This run uses the ASAP7 PDK with modified .lib files. The gates' delay, capacitance and power values were changed, so the results differ from those of the original ASAP7. The other PDK files (.lef, .gds, wire RC) are unchanged.

$ cat src/rtl/alu_arbiter.sv
// alu_arbiter: round-robin share of one saturating ALU between two requesters, one-entry response buffer, architectural {N,Z,V}; perf counters under ALU_ARBITER_PERF_EN
module alu_arbiter #(
  parameter int DW   = 16,
  parameter int OPW  = 4,
  parameter int CNTW = 16
) (
  input  logic            clk,
  input  logic            rst_n,
  input  logic            req0_valid,
  output logic            req0_ready,
  input  logic [OPW-1:0]  req0_op,
  input  logic [DW-1:0]   req0_src1,
  input  logic [DW-1:0]   req0_src2,
  input  logic            req1_valid,
  output logic            req1_ready,
  input  logic [OPW-1:0]  req1_op,
  input  logic [DW-1:0]   req1_src1,
  input  logic [DW-1:0]   req1_src2,
  input  logic            flush,
  output logic            rsp_valid,
  input  logic            rsp_ready,
  output logic            rsp_id,
  output logic [DW-1:0]   rsp_data,
  output logic [2:0]      rsp_flags,
  output logic [2:0]      flags_q
`ifdef ALU_ARBITER_PERF_EN
  ,
  output logic [CNTW-1:0] perf_grant0,
  output logic [CNTW-1:0] perf_grant1,
  output logic [CNTW-1:0] perf_stall
`endif
);
  localparam int SHW = $clog2(DW);
  logic            ptr_q, ptr_d;
  logic            rsp_valid_q, rsp_valid_d;
  logic            rsp_id_q, rsp_id_d;
  logic [DW-1:0]   rsp_data_q, rsp_data_d;
  logic [2:0]      rsp_flags_q, rsp_flags_d;
  logic [2:0]      flags_d;
  logic            out_free, grant0, grant1, acc0, acc1, acc;
  logic [OPW-1:0]  op;
  logic [DW-1:0]   a, b, res;
  logic            ovf;
  logic [2:0]      raw;
  logic [DW:0]     sum_x, dif_x;
  logic            add_ov, sub_ov;
  logic [DW-1:0]   add_s, sub_s, pb, max_p, min_n;
  logic [DW/8-1:0] pov;
  logic [2*DW-1:0] rot;
  logic [SHW-1:0]  sh;
  logic            full_upd, z_upd;

  assign out_free   = ~rsp_valid_q | rsp_ready;
  assign grant0     = req0_valid & (~req1_valid | ~ptr_q);
  assign grant1     = req1_valid & (~req0_valid | ptr_q);
  assign req0_ready = grant0 & out_free & ~flush;
  assign req1_ready = grant1 & out_free & ~flush;
  assign acc0       = req0_valid & req0_ready;
  assign acc1       = req1_valid & req1_ready;
  assign acc        = acc0 | acc1;

  assign op = grant1 ? req1_op : req0_op;
  assign a  = grant1 ? req1_src1 : req0_src1;
  assign b  = grant1 ? req1_src2 : req0_src2;
  assign sh = b[SHW-1:0];

  assign max_p  = {1'b0, {(DW-1){1'b1}}};
  assign min_n  = {1'b1, {(DW-1){1'b0}}};
  assign sum_x  = {a[DW-1], a} + {b[DW-1], b};
  assign dif_x  = {a[DW-1], a} - {b[DW-1], b};
  assign add_ov = sum_x[DW] ^ sum_x[DW-1];
  assign sub_ov = dif_x[DW] ^ dif_x[DW-1];
  assign add_s  = add_ov ? (sum_x[DW] ? min_n : max_p) : sum_x[DW-1:0];
  assign sub_s  = sub_ov ? (dif_x[DW] ? min_n : max_p) : dif_x[DW-1:0];
  assign rot    = {a, a} >> sh;

  for (genvar g = 0; g < DW / 8; g++) begin : g_byte
    logic [8:0] s;
    assign s = {a[8*g+7], a[8*g+:8]} + {b[8*g+7], b[8*g+:8]};
    assign pov[g] = s[8] ^ s[7];
    assign pb[8*g+:8] = pov[g] ? (s[8] ? 8'h80 : 8'h7F) : s[7:0];
  end

  // shared ALU; 0x0 and every unlisted 1xxx opcode behave as saturating ADD
  always_comb begin
    res = add_s;
    ovf = add_ov;
    case (op)
      4'h1: begin res = sub_s; ovf = sub_ov; end
      4'h2: begin res = a ^ b; ovf = 1'b0; end
      4'h3: begin res = {{(DW-1){1'b0}}, ^a}; ovf = 1'b0; end
      4'h4: begin res = a << sh; ovf = 1'b0; end
      4'h5: begin res = $signed(a) >>> sh; ovf = 1'b0; end
      4'h6: begin res = rot[DW-1:0]; ovf = 1'b0; end
      4'h7: begin res = pb; ovf = |pov; end
      4'hA: begin res = {a[DW-1:8], b[7:0]}; ovf = 1'b0; end
      4'hB: begin res = {b[DW-1:8], a[7:0]}; ovf = 1'b0; end
      default: ;
    endcase
  end

  assign raw      = {res[DW-1], ~|res, ovf};
  assign full_upd = (op == 4'h0) | (op == 4'h1);
  assign z_upd    = (op == 4'h2) | (op == 4'h4) | (op == 4'h5) | (op == 4'h6);

  // only requester 0 is architectural; shifts/XOR refresh Z alone
  always_comb begin
    flags_d = !acc0 ? flags_q : full_upd ? raw : z_upd ? {flags_q[2], raw[1], flags_q[0]} : flags_q;
  end

  // response buffer load/drain and round-robin pointer advance
  always_comb begin
    rsp_valid_d = flush ? 1'b0 : acc ? 1'b1 : rsp_ready ? 1'b0 : rsp_valid_q;
    rsp_id_d    = acc ? acc1 : rsp_id_q;
    rsp_data_d  = acc ? res : rsp_data_q;
    rsp_flags_d = acc ? raw : rsp_flags_q;
    ptr_d       = acc ? acc0 : ptr_q;
  end

  // state registers
  always_ff @(posedge clk or negedge rst_n) begin
    if (!rst_n) begin
      rsp_valid_q <= 1'b0;
      rsp_id_q    <= 1'b0;
      rsp_data_q  <= '0;
      rsp_flags_q <= '0;
      flags_q     <= '0;
      ptr_q       <= 1'b0;
    end else begin
      rsp_valid_q <= rsp_valid_d;
      rsp_id_q    <= rsp_id_d;
      rsp_data_q  <= rsp_data_d;
      rsp_flags_q <= rsp_flags_d;
      flags_q     <= flags_d;
      ptr_q       <= ptr_d;
    end
  end

  assign rsp_valid = rsp_valid_q;
  assign rsp_id    = rsp_id_q;
  assign rsp_data  = rsp_data_q;
  assign rsp_flags = rsp_flags_q;

`ifdef ALU_ARBITER_PERF_EN
  logic [CNTW-1:0] perf_grant0_q, perf_grant0_d;
  logic [CNTW-1:0] perf_grant1_q, perf_grant1_d;
  logic [CNTW-1:0] perf_stall_q, perf_stall_d;
  logic            stall;

  assign stall = (req0_valid | req1_valid) & ~acc;

  // counters stick at all-ones instead of wrapping
  always_comb begin
    perf_grant0_d = perf_grant0_q + CNTW'(acc0 & ~&perf_grant0_q);
    perf_grant1_d = perf_grant1_q + CNTW'(acc1 & ~&perf_grant1_q);
    perf_stall_d  = perf_stall_q + CNTW'(stall & ~&perf_stall_q);
  end

  // perf counter registers
  always_ff @(posedge clk or negedge rst_n) begin
    if (!rst_n) begin
      perf_grant0_q <= '0;
      perf_grant1_q <= '0;
      perf_stall_q  <= '0;
    end else begin
      perf_grant0_q <= perf_grant0_d;
      perf_grant1_q <= perf_grant1_d;
      perf_stall_q  <= perf_stall_d;
    end
  end

  assign perf_grant0 = perf_grant0_q;
  assign perf_grant1 = perf_grant1_q;
  assign perf_stall  = perf_stall_q;
`endif
endmodule

$ cat config.mk
export PLATFORM = asap7
export DESIGN_NAME = alu_arbiter
export DESIGN_NICKNAME = d
export VERILOG_FILES = /design/src/rtl/alu_arbiter.sv
export SDC_FILE = /design/constraint.sdc
export NUM_CORES = 1
export LEC_CHECK = 0
export BC_NLDM_LIB_FILES = /design/modified/asap7sc7p5t_AO_RVT_FF_nldm_211120.lib /design/modified/asap7sc7p5t_INVBUF_RVT_FF_nldm_220122.lib /design/modified/asap7sc7p5t_OA_RVT_FF_nldm_211120.lib /design/modified/asap7sc7p5t_SIMPLE_RVT_FF_nldm_211120.lib /design/modified/asap7sc7p5t_SEQ_RVT_FF_nldm_220123.lib
export BUFFER_PORTS_ARGS = -buffer_cell BUFx2_ASAP7_75t_R
export CORE_ASPECT_RATIO = 0.9
export CORE_MARGIN = 1.2
export CORE_UTILIZATION = 55
export CORNER = BC
export CTS_BUF_LIST = BUFx4_ASAP7_75t_R BUFx8_ASAP7_75t_R
export DETAILED_ROUTE_END_ITERATION = 6
export GPL_TIMING_DRIVEN = 1
export PLACE_DENSITY = 0.78
export SLEW_MARGIN = 5
export SYNTH_ARGS = -nofsm -noshare
export SYNTH_HDL_FRONTEND = slang
export SYNTH_SLANG_ARGS = --single-unit
$ cat constraint.sdc
# times in ps, capacitances in fF
create_clock -name clk -period 515 [get_ports clk]
set_clock_uncertainty 20 [all_clocks]
set_input_delay 0 -clock clk [delete_from_list [all_inputs] [get_ports clk]]
set_output_delay 0 -clock clk [all_outputs]
set_load 1 [all_outputs]
$ cat asap7_excerpts/config.mk
# Excerpt of asap7/config.mk
# A value set with ?= is a default, which the design's own settings replace.
export DONT_USE_CELLS          = *x1p*_ASAP7* *xp*_ASAP7*
export DONT_USE_CELLS          += SDF* ICG*
export IO_PLACER_H             ?= M4
export IO_PLACER_V             ?= M5
export PLACE_DENSITY ?= 0.60
export MIN_ROUTING_LAYER       ?= M2
export MIN_CLK_ROUTING_LAYER   ?= M4
export MAX_ROUTING_LAYER       ?= M7
$ cat asap7_excerpts/tech.lef
# Excerpt of asap7/lef/asap7_tech_1x_201209.lef
LAYER M1
  TYPE ROUTING ;
  DIRECTION VERTICAL ;
  PITCH 0.036 ;
  WIDTH 0.018 ;
END M1
LAYER M2
  TYPE ROUTING ;
  DIRECTION HORIZONTAL ;
  WIDTH 0.018 ;
  PITCH 0.045 0.036 ;
END M2
LAYER M3
  TYPE ROUTING ;
  DIRECTION VERTICAL ;
  PITCH 0.036 ;
  WIDTH 0.018 ;
END M3
LAYER M4
  TYPE ROUTING ;
  DIRECTION HORIZONTAL ;
  PITCH 0.048 ;
  WIDTH 0.024 ;
END M4
LAYER M5
  TYPE ROUTING ;
  DIRECTION VERTICAL ;
  PITCH 0.048 ;
  WIDTH 0.024 ;
END M5
LAYER M6
  TYPE ROUTING ;
  DIRECTION HORIZONTAL ;
  PITCH 0.064 ;
  WIDTH 0.032 ;
END M6
LAYER M7
  TYPE ROUTING ;
  DIRECTION VERTICAL ;
  PITCH 0.064 ;
  WIDTH 0.032 ;
  TYPE ROUTING ;
  DIRECTION VERTICAL ;
END M7
# Excerpt of asap7/lef/asap7sc7p5t_28_R_1x_220121a.lef
SITE asap7sc7p5t
  CLASS CORE ;
  SIZE 0.054 BY 0.270 ;
END asap7sc7p5t
$ cat asap7_excerpts/setRC.tcl
# Excerpt of asap7/setRC.tcl
# Resistance in kohm and capacitance in fF, per um of wire. Final timing uses extracted values instead.
set_layer_rc -layer M2 -resistance 4.62311E-02 -capacitance 1.84542E-01
set_layer_rc -layer M3 -resistance 3.63251E-02 -capacitance 1.53955E-01
set_layer_rc -layer M4 -resistance 2.03083E-02 -capacitance 1.89434E-01
set_layer_rc -layer M5 -resistance 1.93005E-02 -capacitance 1.71593E-01
set_layer_rc -layer M6 -resistance 1.18619E-02 -capacitance 1.76146E-01
set_layer_rc -layer M7 -resistance 1.25311E-02 -capacitance 1.47030E-01
set_wire_rc -signal -resistance 3.23151E-02 -capacitance 1.73323E-01
set_wire_rc -clock -resistance 5.13971E-02 -capacitance 1.44549E-01
$ cat asap7_excerpts/modified/cells.lib
/* modified .lib: these are not the original PDK's values */
/* An excerpt, not the whole library; the values are the modified ones that the flow read. Cells:
   for some kinds of gate, the type with the most total area after synthesis (run 1). Some cells of
   the worst setup path after synthesis (run 1) are included. Delay tables are given for some arcs
   of that path, cut to the rows and columns near its slews and loads. Where several tables fit an
   arc's edges, the slowest sets its delay; tables that set no delay on this path are left out.
   Further tables are examples, with their first few index points only. All files have the units and
   conditions of the first. Everything else is left out. */
/* /design/modified/asap7sc7p5t_AO_RVT_FF_nldm_211120.lib (modified) */
library (asap7sc7p5t_AO_RVT_FF_nldm_211120) {
  delay_model : table_lookup;
  capacitive_load_unit (1,ff);
  leakage_power_unit : "1pW";
  time_unit : "1ps";
  voltage_unit : "1V";
  nom_voltage : 0.77;
  lu_table_template (delay_template_7x7_x1) {
    variable_1 : input_net_transition;
    variable_2 : total_output_net_capacitance;
  }
  power_lut_template (power_template_7x7_x1) {
    variable_1 : input_transition_time;
    variable_2 : total_output_net_capacitance;
  }
  cell (AO21x1_ASAP7_75t_R) {
    area : 0.08748;
    leakage_power () {
      value : 94.3174;
    }
    pin (Y) {
      direction : output;
      function : "(A1 * A2) + (B)";
      internal_power () {
        related_pin : "B";
        when : "(!A1 * !A2)";
        rise_power (power_template_7x7_x1) {
          index_1 ("5, 10, 20");
          index_2 ("0.72, 1.44");
          values ( \
            "0.120826, 0.12651", \
            "0.115025, 0.119702", \
            "0.111628, 0.115867" \
          );
        }
      }
    }
    pin (A1) {
      direction : input;
      capacitance : 0.496006;
    }
    pin (A2) {
      direction : input;
      capacitance : 0.507338;
    }
    pin (B) {
      direction : input;
      capacitance : 0.50757;
    }
  }
  cell (AO32x1_ASAP7_75t_R) {
    area : 0.11664;
    pin (Y) {
      direction : output;
      function : "(A1 * A2 * A3) + (B1 * B2)";
      timing () {
        related_pin : "B2";
        timing_sense : positive_unate;
        timing_type : combinational;
        when : "(A1 * A2 * !A3 * B1)";
        cell_rise (delay_template_7x7_x1) {
          index_1 ("10, 20");
          index_2 ("0.72, 1.44, 2.88");
          values ( \
            "13.8918, 16.0829, 19.7501", \
            "15.2861, 17.4827, 21.1528" \
          );
        }
      }
    }
    pin (A1) {
      direction : input;
      capacitance : 0.444746;
    }
    pin (A2) {
      direction : input;
      capacitance : 0.37579;
    }
    pin (A3) {
      direction : input;
      capacitance : 0.413958;
    }
    pin (B1) {
      direction : input;
      capacitance : 0.388727;
    }
    pin (B2) {
      direction : input;
      capacitance : 0.354471;
    }
  }
}
/* /design/modified/asap7sc7p5t_INVBUF_RVT_FF_nldm_220122.lib (modified) */
library (asap7sc7p5t_INVBUF_RVT_FF_nldm_211120) {
  lu_table_template (delay_template_7x7_x1) {
    variable_1 : input_net_transition;
    variable_2 : total_output_net_capacitance;
  }
  cell (BUFx2_ASAP7_75t_R) {
    area : 0.0729;
    leakage_power () {
      value : 160.91;
    }
    pin (Y) {
      direction : output;
      function : "A";
    }
    pin (A) {
      direction : input;
      capacitance : 0.507797;
    }
  }
  cell (BUFx3_ASAP7_75t_R) {
    area : 0.08748;
    pin (Y) {
      direction : output;
      function : "A";
      timing () {
        related_pin : "A";
        timing_sense : positive_unate;
        timing_type : combinational;
        cell_rise (delay_template_7x7_x1) {
          index_1 ("5, 10");
          index_2 ("1.44, 2.88, 5.76");
          values ( \
            "11.0191, 12.6072, 15.3601", \
            "12.4714, 14.0387, 16.7812" \
          );
        }
      }
    }
    pin (A) {
      direction : input;
      capacitance : 0.610291;
    }
  }
  cell (INVx1_ASAP7_75t_R) {
    area : 0.04374;
    leakage_power () {
      value : 76.9742;
    }
    pin (Y) {
      direction : output;
      function : "!A";
      timing () {
        related_pin : "A";
        timing_sense : negative_unate;
        timing_type : combinational;
        cell_rise (delay_template_7x7_x1) {
          index_1 ("5, 10");
          index_2 ("0.72, 1.44, 2.88");
          values ( \
            "3.39772, 4.68966, 7.21948", \
            "4.36463, 5.78979, 8.30821" \
          );
        }
      }
    }
    pin (A) {
      direction : input;
      capacitance : 0.772599;
    }
  }
}
/* /design/modified/asap7sc7p5t_OA_RVT_FF_nldm_211120.lib (modified) */
library (asap7sc7p5t_OA_RVT_FF_nldm_211120) {
  lu_table_template (delay_template_7x7_x1) {
    variable_1 : input_net_transition;
    variable_2 : total_output_net_capacitance;
  }
  power_lut_template (power_template_7x7_x1) {
    variable_1 : input_transition_time;
    variable_2 : total_output_net_capacitance;
  }
  cell (OA21x2_ASAP7_75t_R) {
    area : 0.10206;
    leakage_power () {
      value : 265.2;
    }
    pin (Y) {
      direction : output;
      function : "(A1 * B) + (A2 * B)";
      internal_power () {
        related_pin : "B";
        when : "(!A1 * A2)";
        rise_power (power_template_7x7_x1) {
          index_1 ("5, 10");
          index_2 ("1.44, 2.88, 5.76");
          values ( \
            "0.223311, 0.233645, 0.245161", \
            "0.217243, 0.226891, 0.23902" \
          );
        }
      }
    }
    pin (A1) {
      direction : input;
      capacitance : 0.630724;
    }
    pin (A2) {
      direction : input;
      capacitance : 0.66146;
    }
    pin (B) {
      direction : input;
      capacitance : 0.649047;
    }
  }
  cell (OA22x2_ASAP7_75t_R) {
    area : 0.1458;
    pin (Y) {
      direction : output;
      function : "(A1 * B1) + (A1 * B2) + (A2 * B1) + (A2 * B2)";
      timing () {
        related_pin : "B2";
        timing_sense : positive_unate;
        timing_type : combinational;
        when : "(A1 * !A2 * !B1)";
        cell_rise (delay_template_7x7_x1) {
          index_1 ("5, 10, 20");
          index_2 ("1.44, 2.88");
          values ( \
            "9.8265, 11.356", \
            "10.3871, 11.9218", \
            "11.4936, 13.0235" \
          );
        }
      }
    }
    pin (A1) {
      direction : input;
      capacitance : 0.62303;
    }
    pin (A2) {
      direction : input;
      capacitance : 0.662583;
    }
    pin (B1) {
      direction : input;
      capacitance : 0.574467;
    }
    pin (B2) {
      direction : input;
      capacitance : 0.63057;
    }
  }
}
/* /design/modified/asap7sc7p5t_SIMPLE_RVT_FF_nldm_211120.lib (modified) */
library (asap7sc7p5t_SIMPLE_RVT_FF_nldm_250407) {
  lu_table_template (delay_template_7x7) {
    variable_1 : input_net_transition;
    variable_2 : total_output_net_capacitance;
  }
  cell (AND3x1_ASAP7_75t_R) {
    area : 0.08748;
    cell_leakage_power : 127.03;
    leakage_power () {
      value : 127.03;
    }
    pin (Y) {
      direction : output;
      function : "(A * B * C)";
    }
    pin (A) {
      direction : input;
      capacitance : 0.496525;
    }
    pin (B) {
      direction : input;
      capacitance : 0.46546;
    }
    pin (C) {
      direction : input;
      capacitance : 0.490517;
    }
  }
  cell (AND4x1_ASAP7_75t_R) {
    area : 0.10206;
    pin (Y) {
      direction : output;
      function : "(A * B * C * D)";
      timing () {
        related_pin : "D";
        timing_sense : positive_unate;
        timing_type : combinational;
        cell_rise (delay_template_7x7) {
          index_1 ("10, 20");
          index_2 ("0.72, 1.44");
          values ( \
            "23.0231, 26.0229", \
            "24.1048, 27.1042" \
          );
        }
      }
    }
    pin (A) {
      direction : input;
      capacitance : 0.499768;
    }
    pin (B) {
      direction : input;
      capacitance : 0.466533;
    }
    pin (C) {
      direction : input;
      capacitance : 0.465204;
    }
    pin (D) {
      direction : input;
      capacitance : 0.478843;
    }
  }
  cell (FAx1_ASAP7_75t_R) {
    area : 0.20412;
    pin (CON) {
      direction : output;
      function : "(!A * !B) + (!A * !CI) + (!B * !CI)";
    }
    pin (SN) {
      direction : output;
      function : "(A * B * !CI) + (A * !B * CI) + (!A * B * CI) + (!A * !B * !CI)";
      timing () {
        related_pin : "A";
        timing_sense : non_unate;
        timing_type : combinational;
        cell_fall (delay_template_7x7) {
          index_1 ("5, 10, 20");
          index_2 ("2.88, 5.76, 11.52");
          values ( \
            "46.3425, 77.0084, 138.218", \
            "47.5365, 78.2093, 139.441", \
            "49.6536, 80.3565, 141.677" \
          );
        }
      }
    }
    pin (A) {
      direction : input;
      capacitance : 1.67549;
    }
    pin (B) {
      direction : input;
      capacitance : 1.83842;
    }
    pin (CI) {
      direction : input;
      capacitance : 1.35406;
    }
  }
  cell (MAJx2_ASAP7_75t_R) {
    area : 0.13122;
    cell_leakage_power : 186.66;
    leakage_power () {
      value : 186.66;
    }
    pin (Y) {
      direction : output;
      function : "(A * B) + (A * C) + (B * C)";
    }
    pin (A) {
      direction : input;
      capacitance : 0.541273;
    }
    pin (B) {
      direction : input;
      capacitance : 1.02557;
    }
    pin (C) {
      direction : input;
      capacitance : 0.883189;
    }
  }
  cell (NAND2x1_ASAP7_75t_R) {
    area : 0.08748;
    cell_leakage_power : 148.236;
    leakage_power () {
      value : 148.236;
    }
    pin (Y) {
      direction : output;
      function : "(!A) + (!B)";
      timing () {
        related_pin : "A";
        timing_sense : negative_unate;
        timing_type : combinational;
        cell_rise (delay_template_7x7) {
          index_1 ("20, 40");
          index_2 ("1.44, 2.88, 5.76");
          values ( \
            "9.98981, 12.7595, 17.9873", \
            "13.3094, 16.9182, 22.7732" \
          );
        }
      }
    }
    pin (A) {
      direction : input;
      capacitance : 0.852394;
    }
    pin (B) {
      direction : input;
      capacitance : 0.853634;
    }
  }
  cell (NOR2x1_ASAP7_75t_R) {
    area : 0.08748;
    cell_leakage_power : 83.0299;
    leakage_power () {
      value : 83.0299;
    }
    pin (Y) {
      direction : output;
      function : "(!A * !B)";
      timing () {
        related_pin : "A";
        timing_sense : negative_unate;
        timing_type : combinational;
        cell_rise (delay_template_7x7) {
          index_1 ("5, 10");
          index_2 ("0.72, 1.44");
          values ( \
            "5.14832, 6.5817", \
            "6.07307, 7.5522" \
          );
        }
      }
    }
    pin (A) {
      direction : input;
      capacitance : 0.827974;
    }
    pin (B) {
      direction : input;
      capacitance : 0.839184;
    }
  }
  cell (OR3x1_ASAP7_75t_R) {
    area : 0.08748;
    cell_leakage_power : 95.3768;
    leakage_power () {
      value : 95.3768;
    }
    pin (Y) {
      direction : output;
      function : "(A) + (B) + (C)";
      timing () {
        related_pin : "A";
        timing_sense : positive_unate;
        timing_type : combinational;
        cell_rise (delay_template_7x7) {
          index_1 ("5, 10, 20");
          index_2 ("0.72, 1.44, 2.88");
          values ( \
            "6.59045, 7.96363, 10.5374", \
            "7.51885, 8.89376, 11.4725", \
            "8.78698, 10.1817, 12.7957" \
          );
        }
      }
    }
    pin (A) {
      direction : input;
      capacitance : 0.503345;
    }
    pin (B) {
      direction : input;
      capacitance : 0.472154;
    }
    pin (C) {
      direction : input;
      capacitance : 0.497626;
    }
  }
  cell (TIEHIx1_ASAP7_75t_R) {
    area : 0.04374;
    cell_leakage_power : 1.43564;
    leakage_power () {
      value : 1.43564;
    }
    pin (H) {
      direction : output;
      function : "1";
    }
  }
  cell (XNOR2x2_ASAP7_75t_R) {
    area : 0.16038;
    cell_leakage_power : 197.587;
    leakage_power () {
      value : 197.587;
    }
    pin (Y) {
      direction : output;
      function : "(A * B) + (!A * !B)";
      timing () {
        related_pin : "A";
        timing_sense : non_unate;
        timing_type : combinational;
        cell_rise (delay_template_7x7) {
          index_1 ("5, 10, 20");
          index_2 ("1.44, 2.88");
          values ( \
            "18.6618, 20.7024", \
            "19.7016, 21.7472", \
            "21.5216, 23.5645" \
          );
        }
      }
    }
    pin (A) {
      direction : input;
      capacitance : 0.995661;
    }
    pin (B) {
      direction : input;
      capacitance : 0.933193;
    }
  }
}
/* /design/modified/asap7sc7p5t_SEQ_RVT_FF_nldm_220123.lib (modified) */
library (asap7sc7p5t_SEQ_RVT_FF_nldm_220123) {
  lu_table_template (delay_template_7x7) {
    variable_1 : input_net_transition;
    variable_2 : total_output_net_capacitance;
  }
  power_lut_template (passive_power_template_7x1) {
    variable_1 : input_transition_time;
  }
  cell (DFFASRHQNx1_ASAP7_75t_R) {
    area : 0.37908;
    leakage_power () {
      value : 226.898;
    }
    pin (QN) {
      direction : output;
      function : "IQN";
      timing () {
        related_pin : "CLK";
        timing_sense : non_unate;
        timing_type : rising_edge;
        cell_fall (delay_template_7x7) {
          index_1 ("5, 10, 20");
          index_2 ("2.88, 5.76, 11.52");
          values ( \
            "28.5215, 34.3978, 43.8747", \
            "29.4596, 35.3342, 44.8107", \
            "31.1705, 37.0453, 46.5201" \
          );
        }
      }
    }
    pin (CLK) {
      direction : input;
      capacitance : 0.452837;
      internal_power () {
        when : "(!D * !RESETN * !SETN * !QN)";
        rise_power (passive_power_template_7x1) {
          index_1 ("5, 10");
          values ( \
            "0.204045, 0.201093" \
          );
        }
      }
    }
    pin (D) {
      direction : input;
      capacitance : 0.561086;
    }
    pin (RESETN) {
      direction : input;
      capacitance : 0.722618;
    }
    pin (SETN) {
      direction : input;
      capacitance : 1.04801;
    }
    ff (IQN,IQNN) {
      clear : "!SETN";
      clocked_on : "CLK";
      next_state : "!D";
      preset : "!RESETN";
    }
  }
}
(results with the modified .lib)
Use of the excerpt's cells after synthesis (run 1)
instances and area
  library cell                   number  area of all instances (um2)
  AO21x1                         109     9.535
  OA21x2                         90      9.185
  DFFASRHQNx1                    24      9.098
  XNOR2x2                        49      7.859
  AND3x1                         84      7.348
  NAND2x1                        69      6.036
  OR3x1                          59      5.161
  BUFx2                          64      4.666
  AND4x1                         34      3.470
  INVx1                          69      3.018
  MAJx2                          22      2.887
  NOR2x1                         31      2.712
  AO32x1                         15      1.750
  BUFx3                          18      1.575
  FAx1                           5       1.021
  OA22x2                         7       1.021
  TIEHIx1                        1       0.044
  types not in the excerpt (33)  443     54.996
  total                          1193    131.380

Cell delays on the worst setup path before layout (run 1)
No wires, ideal clock.

launch
  path kind = register to register
  launch clock arrival = 0.0 ps

arcs
  library cell  arc      transitions  input slew (ps)  fanout  load (fF)  arc delay (ps)
  DFFASRHQNx1   CLK->QN  rise->fall   0.0              6       4.38       30.7
  NAND2x1       A->Y     fall->rise   20.7             4       2.10       11.4
  BUFx2         A->Y     rise->rise   13.7             10      4.84       19.5
  BUFx2         A->Y     rise->rise   16.5             10      4.92       20.3
  BUFx2         A->Y     rise->rise   16.8             10      5.52       21.2
  AND3x1        C->Y     rise->rise   18.4             1       0.99       20.6
  AOI21x1       B->Y     rise->fall   11.3             5       4.01       10.4
  MAJx2         B->Y     fall->fall   18.9             2       1.68       21.5
  MAJx2         C->Y     fall->fall   8.1              1       0.51       16.1
  AO21x1        A2->Y    fall->fall   5.6              2       1.25       12.1
  AOI221x1      A2->Y    fall->rise   7.8              2       1.56       11.4
  OA22x2        B2->Y    rise->rise   16.8             1       0.88       10.5
  MAJx2         C->Y     rise->rise   4.3              1       1.68       15.0
  FAx1          A->SN    rise->fall   8.6              5       4.07       59.9
  AND2x2        B->Y     fall->fall   53.4             2       1.34       26.7
  AND3x1        C->Y     fall->fall   8.9              3       1.43       15.3
  AO221x1       C->Y     fall->fall   9.8              1       0.76       17.5
  AOI221x1      C->Y     fall->rise   7.1              1       0.46       6.8
  OA211x2       C->Y     rise->rise   9.8              1       0.46       11.4
  OA211x2       C->Y     rise->rise   4.4              2       0.89       11.4
  AND5x1        D->Y     rise->rise   5.1              1       0.48       29.5
  AND4x1        D->Y     rise->rise   11.4             2       0.85       23.7
  AND5x1        E->Y     rise->rise   11.7             1       0.35       30.3
  AO32x1        B2->Y    rise->rise   10.7             1       0.61       13.6
  BUFx3         A->Y     rise->rise   7.4              1       0.56       10.8

end of the path
  arrival = 477.5 ps
  required time = 486.2 ps
  slack = 8.7 ps

(results with the modified .lib)
==> flow_summary.yaml, run 1 <==
run_status:
  status: "finished, final reports clean"
synth:
  syn_area_um2: 131
  async_flop_share_pct: 100
  synth_top_area_share_pct: 7.26
  yosys-top-cells-area: "AO21x1, OA21x2, DFFASRHQNx1, XNOR2x2, AND3x1"
  ys_types: 50
  yosysWarnings: 1
  synth_cells: 1193
  avgSynthCellArea_um2: 0.110
  synth_seq_cells: 24
  synth_flop_cell: "DFFASRHQNx1"
  yosys-top-cells-count: "AO21x1, OA21x2, AND3x1"
  seq_area_frac_synth_pct: 6.92
  synth_most_common_cell: "AO21x1"
  synth_top_area_cell: "AO21x1"
cts:
  cts_tree: "done"
  cts_resized: 0
  ctsHoldBuffers: 25
  h-tree-depth: 1
  cts_num_sinks: 24
  cts_setup_buffers: 0
  cts_buffers: 3
  clock_latency_ps: 38
  clockRootBuffer: "BUFx4"
  path_clk_slew_ps: 18
  clockBufferDepth: 2
global_route:
  grt_use_m2_pct: 36.0
  grt_pass1_wl_um: 6360
  busiest_layer: "M2"
  grt.total_usage_pct: 15.9
  grt_max_degree: 51
  grt_overflow: 0
  m3_usage_pct: 30.7
  grt_pass1_vias: 11200
  m4_usage_pct: 7.51
cells_and_area:
  stdcell_count: 1386
  n_fill_cell: 1288
  drive_gt1_share_pct: 42.3
  diodes: 0
  nNetsFinal: 1364
  area_growth_pct: 6.59
timing:
  worst_slew_pin_slew_ps: 97.1
  grt_setup_unrepaired: "no"
  final_max_slew_viol_count: 0
  post-route-period-util_pct: 95.2
  min_period_ps: 490
  max_freq_mhz: 2040
  setup_viol: 0
  maxSlewHeadroom_pct: 69.6
  fin_setup_tns_ps: 0
  hold_viol_final: 0
pwr:
  peakVddDrop_v: 0.00325
  seq_power_share_pct: 8.9
  internal_power_mw: 0.498
  power_leakage_nw: 154
  pwr-share-clk_pct: 3.3
  power.density_nw_per_um2: 7270
  power.switching_mw: 0.520
  power_frac_comb_pct: 87.8
  swShare_pct: 51.1
routing:
  drtAntennaViolNets: 0
  wl_m3_um: 2000
  wl_per_cell_um: 3.17
  via_per_inst: 9.68
  initialDrtViolationCount: 566
  drc_errors: 0
  dr_total_vias: 13400
  firstDrtPassIters: 4
  m4_length_um: 946
  wl_m2_um: 1270
  drt_wl_total_um: 4400
critical_path:
  crit_start: "ptr_q"
  worstPathCellList: "AND2x4, OR3x1, AO221x1, AND2x2, AND5x1, AOI221x1, OA22x2, MAJx2, FAx1, AND2x2, AND3x1, AO221x1, AOI221x1, OA211x2, OA211x2, AND5x1, AND4x1, AND5x1, AO32x1"
  cp-start-kind: "flop"
  worstSetupEndpoint: "rsp_flags[1]"
  r2r_cells: 19
  reg2reg_from: "ptr_q"
  ff2ff_setup_slack_ps: 25
  cp_data_required_time_ps: 526
  critPathMostFrequentCell: "AND5x1"
  worstSetupPathType: "flop to flop"
  cpPeakStageDelay_ps: 50
  cp.arrival_ps: 501
  r2r-end: "rsp_flags[1]"
  cp_slowest_cell: "FAx1"
  cp-end-kind: "flop"
  cp_max_fo: 43
floorplan:
  core_um2: 232
  die_w_um: 18.7
  pin_count: 104
  dieArea_um2: 319
  start_util_pct: 56.7
  die_y_um: 17.1
  rows: 53
placement:
  place_hpwl_um: 3590
  gp_congestion: 0.710
  portBuffers: 103
  place_inst: 1357
run:
  maxCapViolCount: 0
hold_path:
  worstHoldPathType: "input port to asynchronous set/reset pin"
==> per-layer routing <==
metal	up-vias	share of wire, %
M1	4672	-
M5	10	3.8
M3	1693	45
M7	-	0
M4	189	22
M2	6851	29
M6	0	0.20
==> state kept, by name (all words and copies together) (netlist names) <==
register and count:
flags_q 3, ptr_q 1, rsp_data 16, rsp_flags 2, rsp_id 1, rsp_valid 1
==> how the worst min path moves through the flow <==
stage                     startpoint           to  slack, ps  cells after the start
final                          rst_n  rsp_data[8]        0.3                      5
after global routing           rst_n    rsp_valid          2                      5
after CTS                 req0_op[3]   flags_q[2]          1                      7
after detailed placement       flush    rsp_valid         -2                      3
after global placement         flush    rsp_valid         -2                      3
after floorplan                rst_n   flags_q[0]        -30                      0
==> power by group through the flow <==
stage	registers, mW	logic (mW)	clock network (mW)
after floorplan	0.0881	0.729	0
after global placement	0.0910	0.863	0
final	0.0904	0.894	0.0339
after CTS	0.0904	0.875	0.0334
after global routing	0.0924	0.919	0.0363
after detailed placement	0.0918	0.868	0
==> per-stage QoR <==
step / total power, mW / setup WS [ps] / hold slack (ps) / utilization, % / cell area, um2
final: 1.02 / 24.9 / 0.322 / 60.4 / 140
after global routing: 1.05 / 17.3 / 2.19 / 60.4 / 140
after CTS: 0.999 / 34.5 / 1.43 / 60.4 / 140
after detailed placement: 0.959 / 35.1 / -1.60 / 59.5 / 138
after global placement: 0.954 / 41.2 / -2.14 / 59.5 / 138
after floorplan: 0.817 / 8.68 / -30.3 / - / 132
==> worst max-delay path: cells and delay by family (launching register included) <==
| kind | cells | cell delay (ps) |
|---|---|---|
| DFF | 1 | 37 |
| and+or+nand+nor | 9 | 233 |
| AOI/OAI and AO/OA | 8 | 115 |
| adders and majority gates | 2 | 67 |
==> final cells by class <==
type                            instances  area (um2)  share of cell area, %
Tie cell                               24        1.05                  0.750
Clock inverter                          1      0.0583                 0.0416
Sequential cell                        24        9.10                   6.50
Timing Repair Buffer                  146        11.0                   7.87
Inverter                               72        3.19                   2.28
Multi-Input combinational cell       1010         112                   80.1
Tap cell                              106        3.09                   2.21
Clock buffer                            3       0.306                  0.219
==> kinds of logic (layout without fill, tap and decap cells) <==
logic type	count (synthesis)	after routing	share of synthesized area (%)
and+or+nand+nor	451	451	31.5
xor gates and xnor gates	58	58	7.09
adders and majority gates	27	27	2.97
DFF	24	24	6.92
AOI/OAI and AO/OA	474	474	43.8
other	1	24	0.0333
buffers and inverters	158	222	7.62
==> cells in the final DEF, fill, tap and decap left out, types with 5 or more instances in the layout <==
master	count
AO32x1	15
AOI221x1	10
BUFx2	128
OAI21x1	42
NOR2x1	31
TIEHIx1	24
AO31x2	5
OA21x2	90
AO21x1	109
OA22x2	7
OA33x2	6
FAx1	5
DFFASRHQNx1	24
AND4x1	34
AO211x2	11
AO221x1	49
AOI211x1	14
AOI22x1	12
OR3x1	59
BUFx3	16
MAJx2	22
XOR2x2	8
INVx1	69
OR4x1	29
OA211x2	48
AND2x2	78
NAND2x1	69
AO33x2	5
AO22x1	8
XNOR2x2	49
AOI21x1	32
AND3x1	84
AND5x1	11
OR2x2	45
Power figures use the tool's default switching activity.
==> run 2: changes to the inputs <==
--- a/config.mk
+++ b/config.mk
@@ -14,7 +14,7 @@
 export CTS_BUF_LIST = BUFx4_ASAP7_75t_R BUFx8_ASAP7_75t_R
 export DETAILED_ROUTE_END_ITERATION = 6
 export GPL_TIMING_DRIVEN = 1
-export PLACE_DENSITY = 0.78
+export PLACE_DENSITY = 0.75
 export SLEW_MARGIN = 5
 export SYNTH_ARGS = -nofsm -noshare
 export SYNTH_HDL_FRONTEND = slang
==> constraint.sdc (replaced) <==
# times in ps, capacitances in fF
create_clock -name clk -period 570 [get_ports clk]
set_clock_uncertainty 20 [all_clocks]
set_input_delay 0 -clock clk [delete_from_list [all_inputs] [get_ports clk]]
set_output_delay 0 -clock clk [all_outputs]
set_load 1 [all_outputs]
(results with the modified .lib)
==> flow_summary.yaml, run 2 (synthesis results as in run 1) <==
run_status:
  status: "complete, but fails checks"
  violations: "hold timing"
timing:
  worst_slew_pin_slew_ps: 118
  hold_viol_final: 3
  min_period_ps: 517
  setup_viol: 0
  grt_setup_unrepaired: "no"
  post-route-period-util_pct: 90.7
  fin_setup_tns_ps: 0
  final_max_slew_viol_count: 0
  maxSlewHeadroom_pct: 63.3
  hold-worst-slack_ps: -0.330
  max_freq_mhz: 1930
placement:
  gp_congestion: 0.715
  portBuffers: 103
  place_hpwl_um: 3680
floorplan:
  dieArea_um2: 319
  start_util_pct: 56.7
  die_y_um: 17.1
  pin_count: 104
  rows: 53
  core_um2: 232
  die_w_um: 18.7
cts:
  cts_setup_buffers: 0
  h-tree-depth: 1
  cts_resized: 0
  cts_buffers: 3
  clock_latency_ps: 39
  clockRootBuffer: "BUFx4"
  cts_tree: "done"
  ctsHoldBuffers: 24
  clockBufferDepth: 2
  cts_num_sinks: 24
  path_clk_slew_ps: 19
critical_path:
  worstSetupPathType: "flop to flop"
  cp_max_fo: 39
  cp_top_family: "simple AND/OR/NAND/NOR gates"
  critPathMostFrequentCell: "AND5x1"
  cp.arrival_ps: 526
  cp-start-kind: "flop"
  cp_data_required_time_ps: 580
  cpPeakStageDelay_ps: 46
  worstPathCellList: "AND2x4, BUFx3, OAI21x1, AO221x1, AND2x2, AND5x1, AOI221x1, OA22x2, MAJx2, FAx1, BUFx3, AND2x2, AND3x1, AO221x1, AOI221x1, OA211x2, OA211x2, AND5x1, AND4x1, AND5x1, AO21x1"
  cp_slowest_cell: "FAx1"
  cp-end-kind: "flop"
  crit_buf_inv: 2
cells_and_area:
  drive_gt1_share_pct: 42.1
  n_fill_cell: 1328
  largest_register_ff_count: 16
  layout_common_cells: "BUFx2, AO21x1, OA21x2"
  layout_commonest_cell: "BUFx2"
  diodes: 0
  nNetsFinal: 1359
  area_growth_pct: 6.27
pwr:
  power.density_nw_per_um2: 6620
  power_leakage_nw: 153
  peakVddDrop_v: 0.00252
  finalPower_mw: 0.924
global_route:
  grt_max_degree: 49
  grt_pass1_vias: 11200
  m4_usage_pct: 7.34
  grt_use_m2_pct: 37.9
  grt_overflow: 0
  m3_usage_pct: 31.3
  grt.total_usage_pct: 16.5
  grt_pass1_wl_um: 6550
  busiest_layer: "M2"
routing:
  drc_errors: 0
  drtAntennaViolNets: 0
  via_per_inst: 9.93
  dr_total_vias: 13700
  initialDrtViolationCount: 505
  firstDrtPassIters: 6
  wl_per_cell_um: 3.31
  drt_wl_total_um: 4570
  m4_length_um: 1040
  wl_m2_um: 1270
  wl_m3_um: 2020
hold_path:
  worstHoldPathType: "input port to asynchronous set/reset pin"
run:
  maxCapViolCount: 0
[run 2: cell types whose count changed in the layout (fill, tap and decap cells not counted)]
| cell | change |
|---|---|
| BUFx2 | -1 |
| BUFx3 | -4 |
[run 2: layout make-up]
| type | instances | area, um2 | share of cell area, % |
|---|---|---|---|
| clock inverters | 1 | 0.0583 | 0.0418 |
| repair buffers | 141 | 10.6 | 7.59 |
| inverters | 72 | 3.19 | 2.29 |
| clock buffers | 3 | 0.306 | 0.219 |
| well taps | 106 | 3.09 | 2.21 |
| tie cells | 24 | 1.05 | 0.752 |
| flip-flops and latches | 24 | 9.10 | 6.52 |
| multi-input cells | 1010 | 112 | 80.4 |
[run 2: final timing paths]
path,start,end,slack [ps],depth (start not counted)
min reg2reg,rsp_data[1],rsp_data[1],4,1
min,rst_n,rsp_valid,-0.3,5
max reg2reg,ptr_q,flags_q[1],53,21
max in group asynchronous,rst_n,flags_q[1],511,5
min in group clk,rsp_ready,rsp_valid,3,7
max,ptr_q,flags_q[1],53,21
[run 2: power breakdown]
| group | switching [mW] | leakage, nW | internal (mW) |
|---|---|---|---|
| Clock | 0.0199 | 0.499 | 0.0107 |
| Combinational | 0.437 | 149 | 0.375 |
| Sequential | 0.0183 | 3.41 | 0.0631 |
[run 2: per-layer routing]
layer	up-vias	share of wire, %
M1	4662	-
M3	1891	44
M5	33	4.4
M4	278	23
M2	6848	28
M7	-	0.13
M6	2	0.42
[run 2: per-stage QoR]
step	cell area (um2)	std cells	setup WS, ps	utilization (%)
final	140	1381	53.1	60.2
after CTS	140	1381	60.2	60.2
after detailed placement	138	1353	61.1	59.3
after global routing	140	1381	43.3	60.2
after floorplan	132	1216	63.7	-
after global placement	138	1353	69.7	59.3
[run 2: worst min-delay path: cells and delay by family]
| kind | cells | cell delay [ps] |
|---|---|---|
| buffers and inverters | 5 | 74 |
==> run 3: changes to the inputs <==
--- a/config.mk
+++ b/config.mk
@@ -5,6 +5,7 @@
 export SDC_FILE = /design/constraint.sdc
 export NUM_CORES = 1
 export LEC_CHECK = 0
+export ABC_AREA = 1
 export BC_NLDM_LIB_FILES = /design/modified/asap7sc7p5t_AO_RVT_FF_nldm_211120.lib /design/modified/asap7sc7p5t_INVBUF_RVT_FF_nldm_220122.lib /design/modified/asap7sc7p5t_OA_RVT_FF_nldm_211120.lib /design/modified/asap7sc7p5t_SIMPLE_RVT_FF_nldm_211120.lib /design/modified/asap7sc7p5t_SEQ_RVT_FF_nldm_220123.lib
 export BUFFER_PORTS_ARGS = -buffer_cell BUFx2_ASAP7_75t_R
 export CORE_ASPECT_RATIO = 0.9
(results with the modified .lib)
==> flow_summary.yaml, run 3 <==
timing:
  grt_setup_unrepaired: "no"
  setup_viol: 0
  max_freq_mhz: 2110
  post-route-period-util_pct: 83.0
  worst_slew_pin_slew_ps: 167
  final_max_slew_viol_count: 0
  min_period_ps: 473
  hold-worst-slack_ps: 0.828
  fin_ws_ps: 96.8
  fin_setup_tns_ps: 0
  maxSlewHeadroom_pct: 47.9
  hold_viol_final: 0
routing:
  wl_per_cell_um: 2.24
  m4_length_um: 517
  drc_errors: 0
  wl_m3_um: 1610
  initialDrtViolationCount: 159
  firstDrtPassIters: 4
  wl_m2_um: 1300
  via_per_inst: 7.32
  drtAntennaViolNets: 0
  dr_total_vias: 11300
  drt_wl_total_um: 3460
cells_and_area:
  layout_commonest_cell: "NAND2x1"
  diodes: 0
  finalCoreUtilization_pct: 61.6
  area_growth_pct: 9.31
  drive_gt1_share_pct: 18.7
  layout_common_cells: "NAND2x1, INVx1, NOR2x1"
  largest_register_ff_count: 16
  stdcell_count: 1546
  nNetsFinal: 1524
  final_area_um2: 142
critical_path:
  cp_data_required_time_ps: 585
  cp_slowest_cell: "OAI21x1"
  critPathMostFrequentCell: "NAND2x1"
  cp-end-kind: "flop"
  crit_buf_inv: 2
  cp_top_family: "simple AND/OR/NAND/NOR gates"
  cp-start-kind: "flop"
  cp.arrival_ps: 488
  cp_max_fo: 47
  cpPeakStageDelay_ps: 46
  worstSetupPathType: "flop to flop"
run_status:
  status: "finished, final reports clean"
placement:
  place_hpwl_um: 2930
  gp_congestion: 0.670
  portBuffers: 103
  dp_slack_ps: 110
  dpl-instance-area_um2: 139
  place_inst: 1499
floorplan:
  core_um2: 231
  pin_count: 104
  rows: 53
  die_y_um: 17.0
  die_w_um: 18.6
  start_util_pct: 56.4
  dieArea_um2: 317
synth:
  synth_top_area_share_pct: 22.0
  synth_flop_cell: "DFFASRHQNx1"
  synth_top_area_cell: "NAND2x1"
  avgSynthCellArea_um2: 0.0998
  synth_cells: 1305
  synth_most_common_cell: "NAND2x1"
  yosys-top-cells-count: "NAND2x1, INVx1, NOR2x1"
  syn_area_um2: 130
  seq_area_frac_synth_pct: 6.98
  yosys-top-cells-area: "NAND2x1, OAI21x1, NOR2x1, AOI21x1, NAND3x1"
  ys_types: 34
  async_flop_share_pct: 100
  synth_seq_cells: 24
  yosysWarnings: 1
global_route:
  m4_usage_pct: 3.89
  grt_overflow: 0
  grt_pass1_wl_um: 5300
  grt_max_degree: 48
  busiest_layer: "M2"
  grt.total_usage_pct: 13.0
  grt_use_m2_pct: 32.9
  m3_usage_pct: 25.4
  grt_pass1_vias: 10000
pwr:
  swShare_pct: 62.2
  peakVddDrop_v: 0.00339
  seq_power_share_pct: 8.6
  internal_power_mw: 0.330
  power.density_nw_per_um2: 6140
  power_frac_comb_pct: 87.6
  pwr-share-clk_pct: 3.9
  power_leakage_nw: 161
  power.switching_mw: 0.544
  finalPower_mw: 0.875
cts:
  cts_setup_buffers: 0
  clockRootBuffer: "BUFx4"
  clockBufferDepth: 2
  h-tree-depth: 1
  cts_num_sinks: 24
  cts_tree: "done"
  cts_resized: 0
  clock_latency_ps: 37
  cts_buffers: 3
  path_clk_slew_ps: 17
run:
  maxCapViolCount: 0
hold_path:
  worstHoldPathType: "input port to flop"
## run 3: cell types whose count changed in the layout (fill, tap and decap cells not counted), sizes merged, moves of 42 or more
cell / delta
AND2: -69
AND3: -82
AO21: -51
AO221: -49
AOI21: +57
INV: +128
NAND2: +265
NAND3: +57
NOR2: +144
OA211: -42
OAI21: +132
OR2: -43
OR3: -56
XNOR2: -48
## run 3: what timing repair did
action	4_1_cts	5_1_grt
hold endpoints to repair	39	0
hold buffers	43	0
endpoints found under the setup margin	0	0
## run 3: kinds of logic after synthesis
| family | share of synthesized area [%] |
|---|---|
| buffers and inverters | 9.60 |
| other | 0.0336 |
| DFF | 6.98 |
| AOI/OAI and AO/OA | 34.3 |
| adders and majority gates | 0.884 |
| and+or+nand+nor | 45.0 |
| xor gates and xnor gates | 3.20 |
## run 3: worst reg2reg max path, delay by kind of cell, from the launching register on
family                     cells  stage delay, ps
and+or+nand+nor               18             197
buffers and inverters          2              90
DFF                            1              31
AOI/OAI and AO/OA              7             100
adders and majority gates      1              34
## run 3: metal layers
metal	vias to the layer above	part of all wire, %
M5	0	1.1
M2	5965	38
M4	46	15
M6	0	0
M3	894	46
M1	4411	-
M7	-	0
## run 3: layout make-up
class	count	area, um2
Timing Repair Buffer	153	11.3
Inverter	201	8.81
Clock buffer	4	0.481
Multi-Input combinational cell	1034	109
Sequential cell	24	9.10
Tie cell	24	1.05
Fill cell	1344	88.6
Tap cell	106	3.09
## run 3: power groups by stage
stage	clock network, mW	logic, mW	registers [mW]
4_1_cts	0.0341	0.758	0.0753
2_1_floorplan	0	0.630	0.0744
6_report	0.0337	0.766	0.0749
3_5_place_dp	0	0.747	0.0761
3_3_place_gp	0	0.740	0.0760
5_1_grt	0.0358	0.800	0.0766
## run 3: path summary, 6_finish.rpt
check	from	endpoint	slack, ps	cells after the start
min in group asynchronous	rst_n	rsp_data[3]	1	5
worst max register to register	ptr_q	flags_q[1]	97	28
max in group asynchronous	rst_n	rsp_flags[0]	512	5
worst min-delay path	req0_src2[15]	rsp_data[15]	0.8	10
worst min register to register	flags_q[1]	flags_q[1]	9	3
worst max-delay path	ptr_q	flags_q[1]	97	28
